<file path="src/rtl/v1_parameter.sv">
// v1_parameter: shared widths for the v1 acquisition chain.
package v1_parameter;
    localparam int SIZE_ADC_DATA = 12;
endpackage

</file>
<file path="src/rtl/v1_pulse_gen.sv">
// v1_pulse_gen: synthetic ADC pulse source -- linear rise, exponential decay, then a dead time.
module v1_pulse_gen #(
    parameter int SIZE_ADC_DATA  = v1_parameter::SIZE_ADC_DATA,
    parameter int RISE_SHIFT     = 2,
    parameter int DECAY_SHIFT    = 7,
    parameter int DECAY_CYCLES   = 512,
    parameter int HOLDOFF_CYCLES = 16
) (
    input  logic                     clk,
    input  logic                     reset,
    input  logic                     start,
    input  logic [SIZE_ADC_DATA-1:0] amplitude,
    input  logic [SIZE_ADC_DATA-1:0] baseline,
    output logic [SIZE_ADC_DATA-1:0] output_data,
    output logic                     busy,
    output logic                     done,
    output logic [7:0]               missed
);
    localparam int AW = SIZE_ADC_DATA + 8;
    localparam int RW = RISE_SHIFT + 1;
    localparam int DW = $clog2(DECAY_CYCLES) + 1;
    localparam int HW = $clog2(HOLDOFF_CYCLES) + 1;
    localparam logic [RW-1:0] RISE_LAST = RW'((1 << RISE_SHIFT) - 1);
    localparam logic [DW-1:0] DEC_LAST  = DW'(DECAY_CYCLES - 1);
    localparam logic [HW-1:0] HOLD_LAST = HW'(HOLDOFF_CYCLES - 1);

    typedef enum logic [1:0] {IDLE, RISE, DECAY, HOLDOFF} state_t;

    state_t                   state;
    logic [SIZE_ADC_DATA-1:0] amp_r;
    logic [AW-1:0]            acc;
    logic [AW-1:0]            step;
    logic [AW-1:0]            decayed;
    logic [RW-1:0]            rise_cnt;
    logic [DW-1:0]            dcnt;
    logic [HW-1:0]            hcnt;
    logic [SIZE_ADC_DATA:0]   sum;
    logic                     dec_exit;

    // acc carries 8 fractional bits; only its integer part reaches the output
    always_comb begin
        step     = {amp_r, 8'd0} >> RISE_SHIFT;
        decayed  = acc - (acc >> DECAY_SHIFT);
        sum      = {1'b0, baseline} + {1'b0, acc[AW-1:8]};
        dec_exit = (dcnt == DEC_LAST) || (acc[AW-1:8] == '0);
    end

    always_ff @(posedge clk or negedge reset) begin
        if (!reset) begin
            state       <= IDLE;
            amp_r       <= '0;
            acc         <= '0;
            rise_cnt    <= '0;
            dcnt        <= '0;
            hcnt        <= '0;
            output_data <= '0;
            busy        <= 1'b0;
            done        <= 1'b0;
            missed      <= '0;
        end else begin
            done        <= 1'b0;
            output_data <= sum[SIZE_ADC_DATA] ? '1 : sum[SIZE_ADC_DATA-1:0];
            if (start && state != IDLE && missed != 8'hFF)
                missed <= missed + 8'd1;
            case (state)
                IDLE: if (start) begin
                    amp_r    <= amplitude;
                    acc      <= '0;
                    rise_cnt <= '0;
                    busy     <= 1'b1;
                    state    <= RISE;
                end
                RISE: begin
                    rise_cnt <= rise_cnt + RW'(1);
                    // last rise step lands exactly on the peak, discarding truncation error
                    if (rise_cnt == RISE_LAST) begin
                        acc   <= {amp_r, 8'd0};
                        dcnt  <= '0;
                        state <= DECAY;
                    end else begin
                        acc <= acc + step;
                    end
                end
                DECAY: if (dec_exit) begin
                    acc   <= '0;
                    hcnt  <= '0;
                    done  <= 1'b1;
                    state <= HOLDOFF;
                end else begin
                    acc  <= decayed;
                    dcnt <= dcnt + DW'(1);
                end
                HOLDOFF: if (hcnt == HOLD_LAST) begin
                    busy  <= 1'b0;
                    state <= IDLE;
                end else begin
                    hcnt <= hcnt + HW'(1);
                end
                default: state <= IDLE;
            endcase
        end
    end
endmodule

</file>
<file path="config.mk">
export PLATFORM = ihp-sg13g2
export DESIGN_NAME = v1_pulse_gen
export DESIGN_NICKNAME = d
export VERILOG_FILES = /design/src/rtl/v1_parameter.sv /design/src/rtl/v1_pulse_gen.sv
export SDC_FILE = /design/constraint.sdc
export NUM_CORES = 1
export LEC_CHECK = 0
export ABC_AREA = 0
export BUFFER_PORTS_ARGS = -buffer_cell sg13g2_buf_2
export CAP_MARGIN = 10
export CORE_UTILIZATION = 50
export CTS_CLUSTER_DIAMETER = 120
export DETAILED_ROUTE_END_ITERATION = 16
export GPL_ROUTABILITY_DRIVEN = 0
export GPL_TIMING_DRIVEN = 0
export PLACE_DENSITY = 0.71
export SLEW_MARGIN = 10
export SYNTH_ARGS = -nofsm -noshare
export SYNTH_HDL_FRONTEND = slang
export SYNTH_SLANG_ARGS = --single-unit
</file>
<file path="constraint.sdc">
create_clock -name clk -period 2.2 [get_ports clk]
set_input_delay 0.11 -clock clk [delete_from_list [all_inputs] [get_ports clk]]
set_output_delay 0.11 -clock clk [all_outputs]
set_load 0.01 [all_outputs]
</file>
<file path="ihp-sg13g2_excerpts/config.mk">
# Some lines of ihp-sg13g2/config.mk
# The design's config.mk overrides what is set with ?=.
export DONT_USE_CELLS += \
sg13g2_lgcp_1 \
sg13g2_sighold \
sg13g2_slgcp_1 \
sg13g2_dfrbp_2
export IO_PLACER_V ?= Metal2
export IO_PLACER_H ?= Metal3
export MIN_ROUTING_LAYER    ?= Metal2
export MAX_ROUTING_LAYER    ?= Metal5
</file>
<file path="ihp-sg13g2_excerpts/tech.lef">
# Some lines of ihp-sg13g2/lef/sg13g2_tech.lef
LAYER Metal1
  TYPE ROUTING ;
  DIRECTION HORIZONTAL ;
  PITCH 0.42 ;
  WIDTH 0.16 ;
END Metal1
LAYER Metal2
  TYPE ROUTING ;
  DIRECTION VERTICAL ;
  PITCH 0.48 ;
  WIDTH 0.20 ;
END Metal2
LAYER Metal3
  TYPE ROUTING ;
  DIRECTION HORIZONTAL ;
  PITCH 0.42 ;
  WIDTH 0.20 ;
END Metal3
LAYER Metal4
  TYPE ROUTING ;
  DIRECTION VERTICAL ;
  PITCH 0.48 ;
  WIDTH 0.20 ;
END Metal4
LAYER Metal5
  TYPE ROUTING ;
  DIRECTION HORIZONTAL ;
  PITCH 0.42 ;
  WIDTH 0.20 ;
END Metal5
# Some lines of ihp-sg13g2/lef/sg13g2_stdcell.lef
SITE CoreSite
  CLASS CORE ;
  SIZE 0.48 BY 3.78 ;
END CoreSite
</file>
<file path="ihp-sg13g2_excerpts/setRC.tcl">
# Some lines of ihp-sg13g2/setRC.tcl
# Resistance in kohm and capacitance in pF, per um of wire. Final timing uses extracted values instead.
set_layer_rc -layer Metal2 -resistance 2.53519E-03 -capacitance 1.69121E-04
set_layer_rc -layer Metal3 -resistance 1.54329E-03 -capacitance 1.82832E-04
set_layer_rc -layer Metal4 -resistance 6.31424E-04 -capacitance 1.66454E-04
set_layer_rc -layer Metal5 -resistance 6.84051E-04 -capacitance 8.57431E-05
set_wire_rc -signal -resistance 2.07259E-03 -capacitance 1.73072E-04
set_wire_rc -clock -resistance 2.48603E-03 -capacitance 1.44812E-04
</file>
<file path="ihp-sg13g2_excerpts/cells.lib">
/* An excerpt, not the whole library; the values are those that the flow read. It holds, for a
   selection of cell families, the type with the most total area after synthesis (run 1). Some cells
   of the worst setup path after layout (run 1) are included. Delay tables are given for some arcs
   of that path, cut to the rows and columns near its slews and loads. Of an arc's conditions, only
   those that set its delay on the path are kept. Other cells, attributes and tables are omitted. */
/* ihp-sg13g2/lib/sg13g2_stdcell_typ_1p20V_25C.lib */
library (sg13g2_stdcell_typ_1p20V_25C) {
  delay_model : table_lookup;
  capacitive_load_unit (1,pf);
  leakage_power_unit : "1pW";
  time_unit : "1ns";
  voltage_unit : "1V";
  input_threshold_pct_fall : 50;
  input_threshold_pct_rise : 50;
  nom_temperature : 25;
  nom_voltage : 1.2;
  output_threshold_pct_fall : 50;
  output_threshold_pct_rise : 50;
  slew_lower_threshold_pct_fall : 20;
  slew_lower_threshold_pct_rise : 20;
  slew_upper_threshold_pct_fall : 80;
  slew_upper_threshold_pct_rise : 80;
  operating_conditions (sg13g2_stdcell_typ_1p20V_25C) {
    process : 1;
    temperature : 25;
    voltage : 1.2;
  }
  lu_table_template (TIMING_DELAY_7x7ds1) {
    variable_1 : input_net_transition;
    variable_2 : total_output_net_capacitance;
  }
  cell (sg13g2_a22oi_1) {
    area : 10.8486;
    pin (Y) {
      direction : "output";
      function : "!((A1*A2)+(B1*B2))";
      max_capacitance : 0.3;
      timing () {
        related_pin : "A2";
        timing_sense : negative_unate;
        timing_type : combinational;
        when : "(A1 * B1)";
        cell_fall (TIMING_DELAY_7x7ds1) {
          index_1 ("0.0186, 0.0966, 0.174");
          index_2 ("0.001, 0.0234");
          values ( \
            "0.0483823, 0.143352", \
            "0.0785711, 0.180684", \
            "0.0991092, 0.213344" \
          );
        }
      }
    }
    pin (A1) {
      direction : "input";
      capacitance : 0.00310361;
      rise_capacitance : 0.00308057;
      fall_capacitance : 0.00312665;
    }
    pin (A2) {
      direction : "input";
      capacitance : 0.00309569;
      rise_capacitance : 0.00314706;
      fall_capacitance : 0.00304433;
    }
    pin (B1) {
      direction : "input";
      capacitance : 0.00303787;
      rise_capacitance : 0.00317505;
      fall_capacitance : 0.0029007;
    }
    pin (B2) {
      direction : "input";
      capacitance : 0.00301539;
      rise_capacitance : 0.00307879;
      fall_capacitance : 0.002952;
    }
  }
  cell (sg13g2_buf_1) {
    area : 7.2576;
    pin (X) {
      direction : "output";
      function : "A";
      max_capacitance : 0.3;
      timing () {
        related_pin : "A";
        timing_sense : positive_unate;
        timing_type : combinational;
        cell_rise (TIMING_DELAY_7x7ds1) {
          index_1 ("0.0186, 0.0966");
          index_2 ("0.039, 0.0648");
          values ( \
            "0.158891, 0.230819", \
            "0.192875, 0.26469" \
          );
        }
      }
    }
    pin (A) {
      direction : "input";
      capacitance : 0.00226339;
      rise_capacitance : 0.00229273;
      fall_capacitance : 0.00223405;
    }
  }
  cell (sg13g2_dfrbpq_1) {
    area : 48.9888;
    cell_leakage_power : 510.516;
    pin (Q) {
      direction : "output";
      function : "IQ";
      max_capacitance : 0.3;
    }
    pin (CLK) {
      direction : "input";
      capacitance : 0.00276968;
      rise_capacitance : 0.00296935;
      fall_capacitance : 0.00253673;
    }
    pin (D) {
      direction : "input";
      capacitance : 0.00141962;
      rise_capacitance : 0.00140953;
      fall_capacitance : 0.00142972;
    }
    pin (RESET_B) {
      direction : "input";
      capacitance : 0.00508666;
      rise_capacitance : 0.00509659;
      fall_capacitance : 0.00507838;
    }
    ff (IQ,IQN) {
      clear : "RESET_B'";
      clocked_on : "CLK";
      next_state : "D";
    }
  }
  cell (sg13g2_o21ai_1) {
    area : 9.072;
    cell_leakage_power : 126.64;
    pin (Y) {
      direction : "output";
      function : "!((A1+A2)*B1)";
      max_capacitance : 0.3;
      timing () {
        related_pin : "A2";
        timing_sense : negative_unate;
        timing_type : combinational;
        cell_fall (TIMING_DELAY_7x7ds1) {
          index_1 ("0.0186, 0.0966");
          index_2 ("0.001, 0.0234");
          values ( \
            "0.0393224, 0.133673", \
            "0.0625656, 0.168741" \
          );
        }
      }
    }
    pin (A1) {
      direction : "input";
      capacitance : 0.00337155;
      rise_capacitance : 0.00346418;
      fall_capacitance : 0.00327892;
    }
    pin (A2) {
      direction : "input";
      capacitance : 0.0033406;
      rise_capacitance : 0.00352754;
      fall_capacitance : 0.00315366;
    }
    pin (B1) {
      direction : "input";
      capacitance : 0.00320963;
      rise_capacitance : 0.00329962;
      fall_capacitance : 0.00311964;
    }
  }
  cell (sg13g2_xnor2_1) {
    area : 14.5152;
    cell_leakage_power : 194.767;
    pin (Y) {
      direction : "output";
      function : "!(A^B)";
      max_capacitance : 0.3;
    }
    pin (A) {
      direction : "input";
      capacitance : 0.00562179;
      rise_capacitance : 0.00565498;
      fall_capacitance : 0.0055886;
    }
    pin (B) {
      direction : "input";
      capacitance : 0.00508831;
      rise_capacitance : 0.00510961;
      fall_capacitance : 0.00506701;
    }
  }
  cell (sg13g2_xor2_1) {
    area : 14.5152;
    pin (X) {
      direction : "output";
      function : "(A^B)";
      max_capacitance : 0.3;
      timing () {
        related_pin : "B";
        timing_sense : positive_unate;
        timing_type : combinational;
        when : "!A";
        cell_rise (TIMING_DELAY_7x7ds1) {
          index_1 ("0.174, 0.3294, 0.6408");
          index_2 ("0.001, 0.0234");
          values ( \
            "0.127468, 0.258204", \
            "0.158904, 0.289961", \
            "0.203132, 0.33678" \
          );
        }
      }
    }
    pin (A) {
      direction : "input";
      capacitance : 0.00574527;
      rise_capacitance : 0.00581365;
      fall_capacitance : 0.00567688;
    }
    pin (B) {
      direction : "input";
      capacitance : 0.00513561;
      rise_capacitance : 0.00521677;
      fall_capacitance : 0.00505445;
    }
  }
}
</file>
## The excerpt's cells in the synthesized netlist (run 1)

Cells by type:

| cell | number | area (um2) |
|---|---|---|
| dfrbpq_1 | 74 | 3625.2 |
| o21ai_1 | 89 | 807.4 |
| xnor2_1 | 48 | 696.7 |
| xor2_1 | 16 | 232.2 |
| a22oi_1 | 20 | 217.0 |
| buf_1 | 22 | 159.7 |
| types not in the excerpt (30) | 459 | 4438.0 |
| all cells | 728 | 10176.2 |

## Worst setup path after layout (run 1), arc by arc

With extracted wires. A load is pins plus wire; the timer also models wire resistance, so a delay can differ from the table's value at that load.

| launch | value |
|---|---|
| path kind | register -> register |
| clock arrival at the launching flip-flop | 0.2920 ns |

Arcs:

| cell | timing arc | transitions | wire delay to the input (ns) | input slew (ns) | fanout | load capacitance (pF) | cell delay (ns) |
|---|---|---|---|---|---|---|---|
| dfrbpq_1 | CLK to Q | rise to rise | 0.0000 | 0.0298 | 1 | 0.0099 | 0.1877 |
| buf_8 | A to X | rise to rise | 0.0001 | 0.0498 | 2 | 0.0107 | 0.0748 |
| buf_1 | A to X | rise to rise | 0.0001 | 0.0204 | 8 | 0.0421 | 0.1674 |
| xor2_1 | B to X | rise to rise | 0.0012 | 0.1764 | 3 | 0.0136 | 0.2013 |
| a221oi_1 | C1 to Y | rise to fall | 0.0002 | 0.1393 | 1 | 0.0039 | 0.0688 |
| a22oi_1 | A2 to Y | fall to rise | 0.0000 | 0.0728 | 1 | 0.0048 | 0.1050 |
| o21ai_1 | A2 to Y | rise to fall | 0.0000 | 0.0824 | 1 | 0.0110 | 0.1045 |
| buf_8 | A to X | fall to fall | 0.0002 | 0.0849 | 8 | 0.0321 | 0.1056 |
| nand3b_1 | A_N to Y | fall to fall | 0.0001 | 0.0289 | 1 | 0.0094 | 0.1319 |
| a221oi_1 | A2 to Y | fall to rise | 0.0001 | 0.1058 | 4 | 0.0208 | 0.3289 |
| a21o_1 | A2 to X | rise to rise | 0.0002 | 0.3148 | 1 | 0.0035 | 0.1835 |
| a21oi_1 | A2 to Y | rise to fall | 0.0000 | 0.0355 | 2 | 0.0096 | 0.0869 |
| a21oi_1 | B1 to Y | fall to rise | 0.0001 | 0.0987 | 1 | 0.0035 | 0.0876 |
| a22oi_1 | A2 to Y | rise to fall | 0.0000 | 0.0675 | 1 | 0.0028 | 0.0753 |

| end of the path | value |
|---|---|
| data arrival time | 2.2035 ns |
| required time | 2.3682 ns |
| path slack | 0.1647 ns |

==> metrics.md, run 1 <==
| Metric | Value |
|---|---|
| Cells after Synth | `728` |
| Die area | `0.0316 mm2` |
| Htree depth | `4` |
| DP Cell Count | `819` |
| First-pass GRT wire length | `35400 um` |
| RSZ-0062 raised after global routing | `false` |
| GRT Overall Usage | `9.82%` |
| Crit-path max FO | `8` |
| Hold Path Sink | `amp_r[5]` |
| Top_reg_cell synth | `dfrbpq_1` |
| Layout Skew | `0.00669 ns` |
| Slew headroom | `84.9%` |
| CP arrival | `2.20 ns` |
| Area Overhead vs Synth | `17.1%` |
| Metal3 Use GR | `15.5%` |
| CTS tree | `done` |
| CTS root buf | `buf_8` |
| Cell Area, Synth | `0.0102 mm2` |
| Tapcells | `0` |
| Worst vdd ir | `0.0105 V` |
| Chip height | `178 um` |
| Remaining antenna violation count | `0` |
| Metal4 wire length | `1730 um` |
| GRT overflow | `0` |
| Largest net degree at the start of global routing | `17` |
| CP startpoint kind | `register` |
| Worst hold path type | `input port to register` |
| Clock Tree Buf Depth | `2` |
| Final Cycle Share | `92.5%` |
| GRT busiest layer | `Metal2` |
| PD cells | `310 mW/mm2` |
| DRC violations left | `0` |
| CTS Sinks | `74` |
| Initial Utilization | `51.2%` |
| Final-layout fill cell count | `1089` |
| PortBufs | `47` |
| Cts bufs inserted | `17` |
| Slew Limit Fails | `0` |
| Num rows | `37` |
| Vias/cell | `6.70` |
| Max-fanout violation count | `1` |
| Wire length per cell | `26.3 um` |
| Slew @ Worst Pin | `0.378 ns` |
| First drt pass iteration count | `5` |
| Non-filler cells in the finished layout | `857` |
| Status | `finished with violations` |
| Crit path time final | `2.04 ns` |
| Mapped Nets | `755` |
| Yosys reg bits | `74` |
| Pleak | `0.574 uW` |
| Die width | `178 um` |
| Insertion delay to the later sink of the worst-skew pair | `0.30 ns` |
| Crit Path Class | `register to register` |
| Worst endpoint required time | `2.37 ns` |
| DRT iter0 DRCs | `428` |
| Reg2reg path depth | `13` |
| Initial antenna violation count | `0` |
| RR Startpoint | `acc[5]` |
| Worst R2R Setup Slack | `0.16 ns` |
| Worst Hold Launch | `amplitude[5]` |
| Diodes inserted | `0` |
| Fmax | `491 MHz` |
| Metal2 Resource Use GR | `24.5%` |
| Xor/xnor cell area share of the yosys netlist | `9.13%` |
| Nets@finish | `880` |
| Share of cells above drive strength 1 | `14.2%` |
| Vias in the first global route | `5455` |
| Metal3 wire len | `9770 um` |
| Metal4 usage | `0.273%` |
| Mapped Avg Cell Area | `14.0 um2` |
| Final setup vio count | `0` |
| Max-cap violations | `0` |
| Yosys warnings | `1` |
| Io pins | `49` |
| WL final | `22500 um` |
| Hold Crit Depth | `2` |
| Final TNS setup | `0 ns` |
| Critical Path Sink Type | `register` |
| Crit path from | `acc[5]` |
| Post-synthesis compound-gate area fraction | `18.8%` |
| Sequential cell area fraction in the yosys report | `35.6%` |
| Largest family of logic cells by synthesized area | `simple AND/OR/NAND/NOR gates` |
| Core area | `0.0199 mm2` |
| Post-synthesis simple-gate area fraction | `25.2%` |
| Cell variety after synth | `36` |
| Post-synthesis mux area share | `2.14%` |
| Failing checks | `fanout limit` |
| Hold Fails Final Rpt | `0` |
| Reg2reg end | `acc[19]` |
| Metal2 WL | `10900 um` |
| Vias post-DR | `5738` |
| CTS clk-pin slew, worst paths | `0.03 ns` |
| DP Wirelength | `17400 um` |
## cell type report
| cell class | instances | area (um2) | share of cell area [%] |
|---|---|---|---|
| repair buffers | 106 | 947 | 7.95 |
| plain buffers | 56 | 726 | 6.09 |
| multi-input cells | 563 | 5640 | 47.3 |
| flip-flops and latches | 74 | 3630 | 30.4 |
| clock buffers | 17 | 749 | 6.29 |
| inverters | 35 | 201 | 1.69 |
| clock inverters | 6 | 32.7 | 0.274 |
## cell usage in the layout, fill, tap and decap left out, types with 16 or more instances in the layout
master    count
buf_2        63
inv_1        35
nand2_1      89
xnor2_1      48
dfrbpq_1     74
o21ai_1      89
buf_16       16
xor2_1       16
nor2_1       53
buf_1        66
nand2b_1     18
a22oi_1      20
nand3_1      38
a21oi_1      50
nor3_1       22
## report_power, final
part	total (uW)	switching (uW)	internal, uW
Combinational	216	103	113
Clock	1570	476	1090
Sequential	1910	40.5	1870
Total	3700	620	3080
## worst max-delay path by stage
stage | endpoint | slack [ns] | cells past startpoint
after floorplan | acc[13] | 0.61 | 13
after global placement | acc[16] | 0.40 | 13
after detailed placement | acc[18] | 0.01 | 15
after CTS | output_data[8] | 0.03 | 15
after global routing | acc[18] | 0.03 | 15
final | acc[19] | 0.16 | 13
## sequential cells by signal (all words and copies together) (netlist names), 2 cells and up
name,count
acc,20
rise_cnt,3
amp_r,12
state,2
output_data,12
hcnt,5
dcnt,10
missed,8
## metal layers
| layer | part of all wire, % | vias up |
|---|---|---|
| Metal3 | 43 | 301 |
| Metal2 | 48 | 2605 |
| Metal1 | - | 2816 |
| Metal4 | 7.7 | 16 |
| Metal5 | 0.46 | - |
## metrics by stage
stage | hold WS (ns) | total power [uW] | setup WS (ns) | util, % | instance area (um2)
floorplan | 0.206 | 2010 | 0.613 | - | 10200
global placement | 0.263 | 2120 | 0.396 | 53.4 | 10600
detailed placement | 0.265 | 2140 | 0.0129 | 55.0 | 10900
CTS | 0.000634 | 3730 | 0.0336 | 59.5 | 11800
global route | 0.00728 | 3810 | 0.0318 | 60.0 | 11900
finish | 0.0168 | 3700 | 0.165 | 60.0 | 11900
## worst max-delay path, stage by stage, from the launching register on
cell and delay (ns):
dfrbpq_1 0.19, buf_8 0.07, buf_1 0.17, xor2_1 0.20
a221oi_1 0.07, a22oi_1 0.10, o21ai_1 0.10, buf_8 0.11
nand3b_1 0.13, a221oi_1 0.33, a21o_1 0.18, a21oi_1 0.09
a21oi_1 0.09, a22oi_1 0.08
## cells in the mapped netlist, drive strengths merged (11+ instances only)
cell,instances,share of area (%)
nand2,92,6.7
nand3,38,3.4
buf,56,7.1
a21oi,52,4.7
a22oi,20,2.1
dfrbpq,74,36
nand4,11,1.2
nand2b,18,1.6
nor2,55,4.0
xor2,16,2.3
inv,35,2.0
a221oi,15,2.1
o21ai,89,7.9
a21o,15,1.9
and2,11,0.98
nor3,23,2.1
xnor2,48,6.8
mux2,12,2.1
nor2b,14,1.3
## what timing repair did
item / CTS / global route
setup buffers: 0 / 6
endpoints found under the hold margin: 7 / 2
gates resized for setup: 1 / 7
hold buffers: 7 / 2
pin swaps: 0 / 4
endpoints found under the setup margin: 1 / 22
## cell families after synthesis
kind of cell    Yosys count
compound gates          191
xor+xnor                 64
buf+inv                  91
flops                    74
mux                      12
simple gates            296
(Power assumes the default switching activity.)
==> run 2, diff against run 1 <==
SETUP_SLACK_MARGIN = 0.4   (was not set)
==> metrics.md, run 2 (synthesized netlist as in run 1, its figures left out) <==
| Metric | Value |
|---|---|
| Crit path time final | `1.92 ns (was 2.04 ns)` |
| RSZ-0062 raised after global routing | `true (was false)` |
| Failing checks | `fanout limit (unchanged)` |
| Crit-path max cell delay | `0.22 ns (was 0.33 ns)` |
| Core area | `0.0199 mm2 (unchanged)` |
| Insertion delay to the later sink of the worst-skew pair | `0.30 ns (about the same)` |
| Num rows | `37 (unchanged)` |
| Fmax | `522 MHz (was 491 MHz)` |
| Pleak | `0.536 uW (was 0.574 uW)` |
| CP max-delay cell | `xnor2_1 (was a221oi_1)` |
| CTS tree | `done (unchanged)` |
| Crit Path Class | `register to register (unchanged)` |
| Remaining antenna violation count | `0 (unchanged)` |
| Top Registers | `acc: 20 flops, amp_r: 12 flops, output_data: 12 flops (unchanged)` |
| Final TNS setup | `0 ns (unchanged)` |
| Final Cycle Share | `87.1% (was 92.5%)` |
| Die width | `178 um (unchanged)` |
| Critical Path Sink Type | `register (unchanged)` |
| Tapcells | `0 (unchanged)` |
| Chip height | `178 um (unchanged)` |
| DRC violations left | `0 (unchanged)` |
| First-pass GRT wire length | `36600 um (was 35400 um)` |
| Vias post-DR | `6054 (was 5738)` |
| Net Sw Frac | `17.0% (was 16.8%)` |
| Total power | `3710 uW (was 3700 uW)` |
| Layout Skew | `0.00874 ns (was 0.00669 ns)` |
| PortBufs | `47 (unchanged)` |
| Biggest register | `acc (unchanged)` |
| Worst hold path type | `input port to register (unchanged)` |
| Slew @ Worst Pin | `0.438 ns (was 0.378 ns)` |
| CTS Sinks | `74 (unchanged)` |
| Max reg flops | `20 (unchanged)` |
| Psw | `630 uW (was 620 uW)` |
| Worst endpoint required time | `2.38 ns (was 2.37 ns)` |
| Cts bufs inserted | `17 (unchanged)` |
| First drt pass iteration count | `5 (unchanged)` |
| Initial antenna violation count | `0 (unchanged)` |
| Area after DPL | `0.0109 mm2 (unchanged)` |
| Place WS | `0.0129 ns (unchanged)` |
| Initial Utilization | `51.2% (unchanged)` |
| Part of the power in registers | `51.4% (was 51.6%)` |
| Final setup vio count | `0 (unchanged)` |
| Vias in the first global route | `5643 (was 5455)` |
| Setup WS post-layout | `0.283 ns (was 0.165 ns)` |
| DRT iter0 DRCs | `509 (was 428)` |
| CTS clk-pin slew, worst paths | `0.03 ns (about the same)` |
| Area Overhead vs Synth | `27.5% (was 17.1%)` |
| CP arrival | `2.10 ns (was 2.20 ns)` |
| DP Wirelength | `17400 um (unchanged)` |
| Slew Limit Fails | `0 (unchanged)` |
| Most common cell after layout, fill and taps aside | `buf_1` |
| Critical-path cell list | `buf_8 > nor2b_2 > a21oi_1 > a22oi_1 > buf_1 > a21oi_2 > nor4_1 > nor4_1 > o21ai_1 > xnor2_1 > o21ai_1 > a21o_1 (was buf_8 > buf_1 > xor2_1 > a221oi_1 > a22oi_1 > o21ai_1 > buf_8 > nand3b_1 > a221oi_1 > a21o_1 > a21oi_1 > a21oi_1 > a22oi_1)` |
| Clock Tree Buf Depth | `2 (unchanged)` |
| Die area | `0.0316 mm2 (unchanged)` |
| Worst vdd ir | `0.00883 V (was 0.0105 V)` |
| WL final | `24300 um (was 22500 um)` |
| Crit-path max FO | `8 (unchanged)` |
| Share of cells above drive strength 1 | `20.4% (was 14.2%)` |
| Worst hold margin | `0.0110 ns (was 0.0168 ns)` |
| Status | `finished with violations (unchanged)` |
| Max-cap violations | `0 (unchanged)` |
| Wire length per cell | `26.4 um (was 26.3 um)` |
| Proportion of power drawn by the clock network | `42.5% (about the same)` |
| GRT Overall Usage | `10.2% (was 9.82%)` |
| Diodes inserted | `0 (unchanged)` |
| Vias/cell | `6.58 (was 6.70)` |
| Leading cell types in the layout, fill and taps excluded | `buf_1 (108), o21ai_1 (89), nand2_1 (82), dfrbpq_1 (70), buf_2 (69) (was nand2_1 (89), o21ai_1 (89), dfrbpq_1 (74), buf_1 (66), buf_2 (63))` |
| Slew headroom | `82.5% (was 84.9%)` |
| Io pins | `49 (unchanged)` |
| Max-fanout violation count | `1 (unchanged)` |
| CTS root buf | `buf_8 (unchanged)` |
| Largest net degree at the start of global routing | `17 (unchanged)` |
| GRT overflow | `0 (unchanged)` |
| Final instance area | `0.0130 mm2 (was 0.0119 mm2)` |
| Hold Fails Final Rpt | `0 (unchanged)` |
| Pint | `3080 uW (about the same)` |
| Gate power share | `6.1% (was 5.8%)` |
| Htree depth | `4 (unchanged)` |
| CP startpoint kind | `register (unchanged)` |
| PD cells | `286 mW/mm2 (was 310 mW/mm2)` |
| Nets@finish | `943 (was 880)` |
| Final-layout fill cell count | `1001 (was 1089)` |
## run 2: repair_timing
action / in CTS / in global routing
endpoints found under the hold margin: 7 / 0
endpoints found under the setup margin: 43 / 36
gates resized for setup: 35 / 66
pin swaps: 21 / 59
setup buffers: 32 / 39
hold buffers: 7 / 0
## run 2: worst max-delay path, delay by kind of cell, from the launching register on
kind,cells,cell delay (ns)
and+or+nand+nor,3,0.41
AOI/OAI and AO/OA,6,0.75
xor gates and xnor gates,1,0.22
buffers and inverters,2,0.22
DFF,1,0.19
## run 2: power by group through the flow
stage / clock (uW) / sequential (uW) / combinational [uW]
floorplan: 0 / 1930 / 79.5
global placement: 0 / 1920 / 199
detailed placement: 0 / 1920 / 212
CTS: 1600 / 1910 / 221
global route: 1660 / 1920 / 251
finish: 1580 / 1910 / 227
## run 2: final timing paths
kind / to / cells after the start / slack [ns] / start
max: acc[8] / 12 / 0.28 / acc[8]
min: amp_r[10] / 2 / 0.01 / amplitude[10]
max reg2reg: acc[8] / 12 / 0.28 / acc[8]
min reg2reg: hcnt[4] / 1 / 0.27 / hcnt[4]
max in group asynchronous: dcnt[1] / 5 / 1.31 / reset
min in group asynchronous: done / 2 / 0.19 / reset
## run 2: cell type report
class,instances,area (um2),share of cell area (%)
clock buffers,17,749,5.78
clock inverters,6,32.7,0.252
repair buffers,169,1740,13.4
multi-input cells,563,5820,44.9
inverters,35,210,1.62
flip-flops and latches,74,3630,28.0
plain buffers,56,782,6.03
## run 2: through the flow
step           util (%)  instances
2_1_floorplan         -        728
3_3_place_gp       53.4        775
3_5_place_dp       55.0        819
4_1_cts            61.4        881
5_1_grt            65.3        920
6_report           65.3        920
## run 2: layer usage
layer | track usage, % | routed length, um
Metal4 | 0.474 | 2080
Metal3 | 15.8 | 10300
Metal5 | 0 | 55
Metal2 | 25.5 | 11900
==> run 3, diff against run 2 <==
CELL_PAD_IN_SITES_DETAIL_PLACEMENT = 0   (was not set)
CELL_PAD_IN_SITES_GLOBAL_PLACEMENT = 1   (was not set)
CORE_UTILIZATION = 48   (was 50)
PLACE_DENSITY = 0.84   (was 0.71)
==> metrics.md, run 3 (synthesized netlist as in run 1, its figures left out) <==
| Metric | Value |
|---|---|
| Status | `finished with violations (unchanged)` |
| Failing checks | `fanout limit (unchanged)` |
| Wire length per cell | `26.1 um (was 26.4 um)` |
| Clock Tree Buf Depth | `2 (unchanged)` |
| Area Overhead vs Synth | `25.7% (was 27.5%)` |
| Final instance area | `0.0128 mm2 (was 0.0130 mm2)` |
| Core area | `0.0208 mm2 (was 0.0199 mm2)` |
| Slew Limit Fails | `0 (unchanged)` |
| Num rows | `38 (was 37)` |
| PD cells | `291 mW/mm2 (was 286 mW/mm2)` |
| Worst vdd ir | `0.00565 V (was 0.00883 V)` |
| Hold Crit Depth | `2 (unchanged)` |
| Max-fanout violation count | `1 (unchanged)` |
| GRT overflow | `0 (unchanged)` |
| Critical Path Sink Type | `register (unchanged)` |
| CTS Sinks | `74 (unchanged)` |
| Insertion delay to the later sink of the worst-skew pair | `0.29 ns (was 0.30 ns)` |
| Worst hold path type | `input port to register (unchanged)` |
| Cts bufs inserted | `17 (unchanged)` |
| Share of cells above drive strength 1 | `19.2% (was 20.4%)` |
| WL final | `23800 um (was 24300 um)` |
| PortBufs | `47 (unchanged)` |
| CP max-delay cell | `a221oi_1 (was xnor2_1)` |
| CTS clk-pin slew, worst paths | `0.03 ns (about the same)` |
| Metal3 wire len | `10400 um (was 10300 um)` |
| Slew headroom | `84.5% (was 82.5%)` |
| Hold Fails Final Rpt | `0 (unchanged)` |
| DRC violations left | `0 (unchanged)` |
| Vias post-DR | `5819 (was 6054)` |
| Slew @ Worst Pin | `0.388 ns (was 0.438 ns)` |
| Final Cycle Share | `84.1% (was 87.1%)` |
| First drt pass iteration count | `4 (was 5)` |
| CP arrival | `2.02 ns (was 2.10 ns)` |
| Diodes inserted | `0 (unchanged)` |
| Max-cap violations | `0 (unchanged)` |
| Critical-path cell list | `buf_8 > buf_1 > nand2b_1 > nand4_1 > buf_2 > nand3b_1 > buf_4 > inv_4 > a221oi_1 > nor4_2 > a221oi_1 > buf_4 > a21oi_1 > o21ai_1 > nand3_1 (was buf_8 > nor2b_2 > a21oi_1 > a22oi_1 > buf_1 > a21oi_2 > nor4_1 > nor4_1 > o21ai_1 > xnor2_1 > o21ai_1 > a21o_1)` |
| GRT Overall Usage | `9.58% (was 10.2%)` |
| DP Cell Count | `818 (was 819)` |
| Leading cell types in the layout, fill and taps excluded | `buf_1 (94), o21ai_1 (89), nand2_1 (80), dfrbpq_1 (72), buf_2 (69) (was buf_1 (108), o21ai_1 (89), nand2_1 (82), dfrbpq_1 (70), buf_2 (69))` |
| Crit-path max FO | `7 (was 8)` |
| Die width | `181 um (was 178 um)` |
| First-pass GRT wire length | `36600 um (about the same)` |
| Initial Utilization | `48.9% (was 51.2%)` |
| Htree depth | `4 (unchanged)` |
| Io pins | `49 (unchanged)` |
| Cell count along the critical path | `15 (was 12)` |
| Final TNS setup | `0 ns (unchanged)` |
| Reg2reg path depth | `15 (was 12)` |
| Layout Skew | `0.00569 ns (was 0.00874 ns)` |
| Worst Path Buf+Inv | `6 (was 2)` |
| Largest net degree at the start of global routing | `17 (unchanged)` |
| Biggest register | `acc (unchanged)` |
| Worst endpoint required time | `2.37 ns (was 2.38 ns)` |
| Tapcells | `0 (unchanged)` |
| RSZ-0062 raised after global routing | `true (unchanged)` |
| CTS tree | `done (unchanged)` |
| Metal4 wire length | `1280 um (was 2080 um)` |
| Crit path max-delay family | `buffers and inverters (was compound AO/OA/AOI/OAI gates)` |
| Setup WS post-layout | `0.349 ns (was 0.283 ns)` |
| Chip height | `181 um (was 178 um)` |
| Max reg flops | `20 (unchanged)` |
| Fmax | `540 MHz (was 522 MHz)` |
| CTS root buf | `buf_8 (unchanged)` |
| Non-filler cells in the finished layout | `913 (was 920)` |
| Final setup vio count | `0 (unchanged)` |
| Remaining antenna violation count | `0 (unchanged)` |
| Nets@finish | `936 (was 943)` |
| Vias/cell | `6.37 (was 6.58)` |
| Area after DPL | `0.0109 mm2 (about the same)` |
| Crit Path Class | `register to register (unchanged)` |
| Worst R2R Setup Slack | `0.35 ns (was 0.28 ns)` |
| Crit path time final | `1.85 ns (was 1.92 ns)` |
| DP Wirelength | `18000 um (was 17400 um)` |
| Initial antenna violation count | `0 (unchanged)` |
| Metal2 WL | `12100 um (was 11900 um)` |
| CP startpoint kind | `register (unchanged)` |
| Most common cell after layout, fill and taps aside | `buf_1 (unchanged)` |
| Place WS | `0.0194 ns (was 0.0129 ns)` |
| DRT iter0 DRCs | `508 (was 509)` |
| Pleak | `0.596 uW (was 0.536 uW)` |
| Vias in the first global route | `5515 (was 5643)` |
| Top Registers | `acc: 20 flops, amp_r: 12 flops, output_data: 12 flops (unchanged)` |
| Crit-path max cell delay | `0.21 ns (was 0.22 ns)` |
| Die area | `0.0326 mm2 (was 0.0316 mm2)` |
==> run 3: final timing paths <==
check                        startpoint         to
setup / recovery                acc[15]    acc[14]
hold / removal             amplitude[1]   amp_r[1]
setup reg to reg                acc[15]    acc[14]
hold reg to reg                 hcnt[4]    hcnt[4]
max in group asynchronous         reset  missed[0]
min in group asynchronous         reset  missed[6]
==> run 3: routing by layer <==
metal	track usage, %	part of all wire [%]
Metal2	23.6	51
Metal3	15.2	44
Metal4	0.492	5.4
Metal5	0.0640	0.21
==> run 3: per-stage QoR <==
stage | util (%) | total power (uW) | hold WS, ns
floorplan | - | 2010 | 0.206
global placement | 50.9 | 2120 | 0.264
finish | 61.4 | 3720 | 0.0128
detailed placement | 52.4 | 2140 | 0.269
global route | 61.4 | 3830 | 0.00782
CTS | 58.7 | 3740 | 0.00408
==> run 3: repair_timing <==
action	in CTS	in global routing
endpoints found under the setup margin	43	34
hold endpoints to repair	10	2
setup buffers	30	30
hold buffers	10	2
gates resized for setup	31	56
pin swaps	21	38
==> run 3: area by class of cell <==
cell class,instances,area [um2]
clock inverters,6,32.7
multi-input cells,563,5740
inverters,35,207
fillers,1110,8030
plain buffers,56,760
repair buffers,162,1680
clock buffers,17,749
flip-flops and latches,74,3630
==> run 3: power by group <==
group | switching (uW) | internal (uW)
clock | 490 | 1100
combinational | 107 | 120
sequential | 39.5 | 1870
total | 636 | 3080
==> run 3: worst reg2reg max path: stages (launching register included) <==
cell and delay [ns]:
dfrbpq_2 0.19, buf_8 0.08, buf_1 0.07, nand2b_1 0.10
nand4_1 0.07, buf_2 0.10, nand3b_1 0.08, buf_4 0.11
inv_4 0.03, a221oi_1 0.15, nor4_2 0.09, a221oi_1 0.21
buf_4 0.17, a21oi_1 0.08, o21ai_1 0.11, nand3_1 0.09
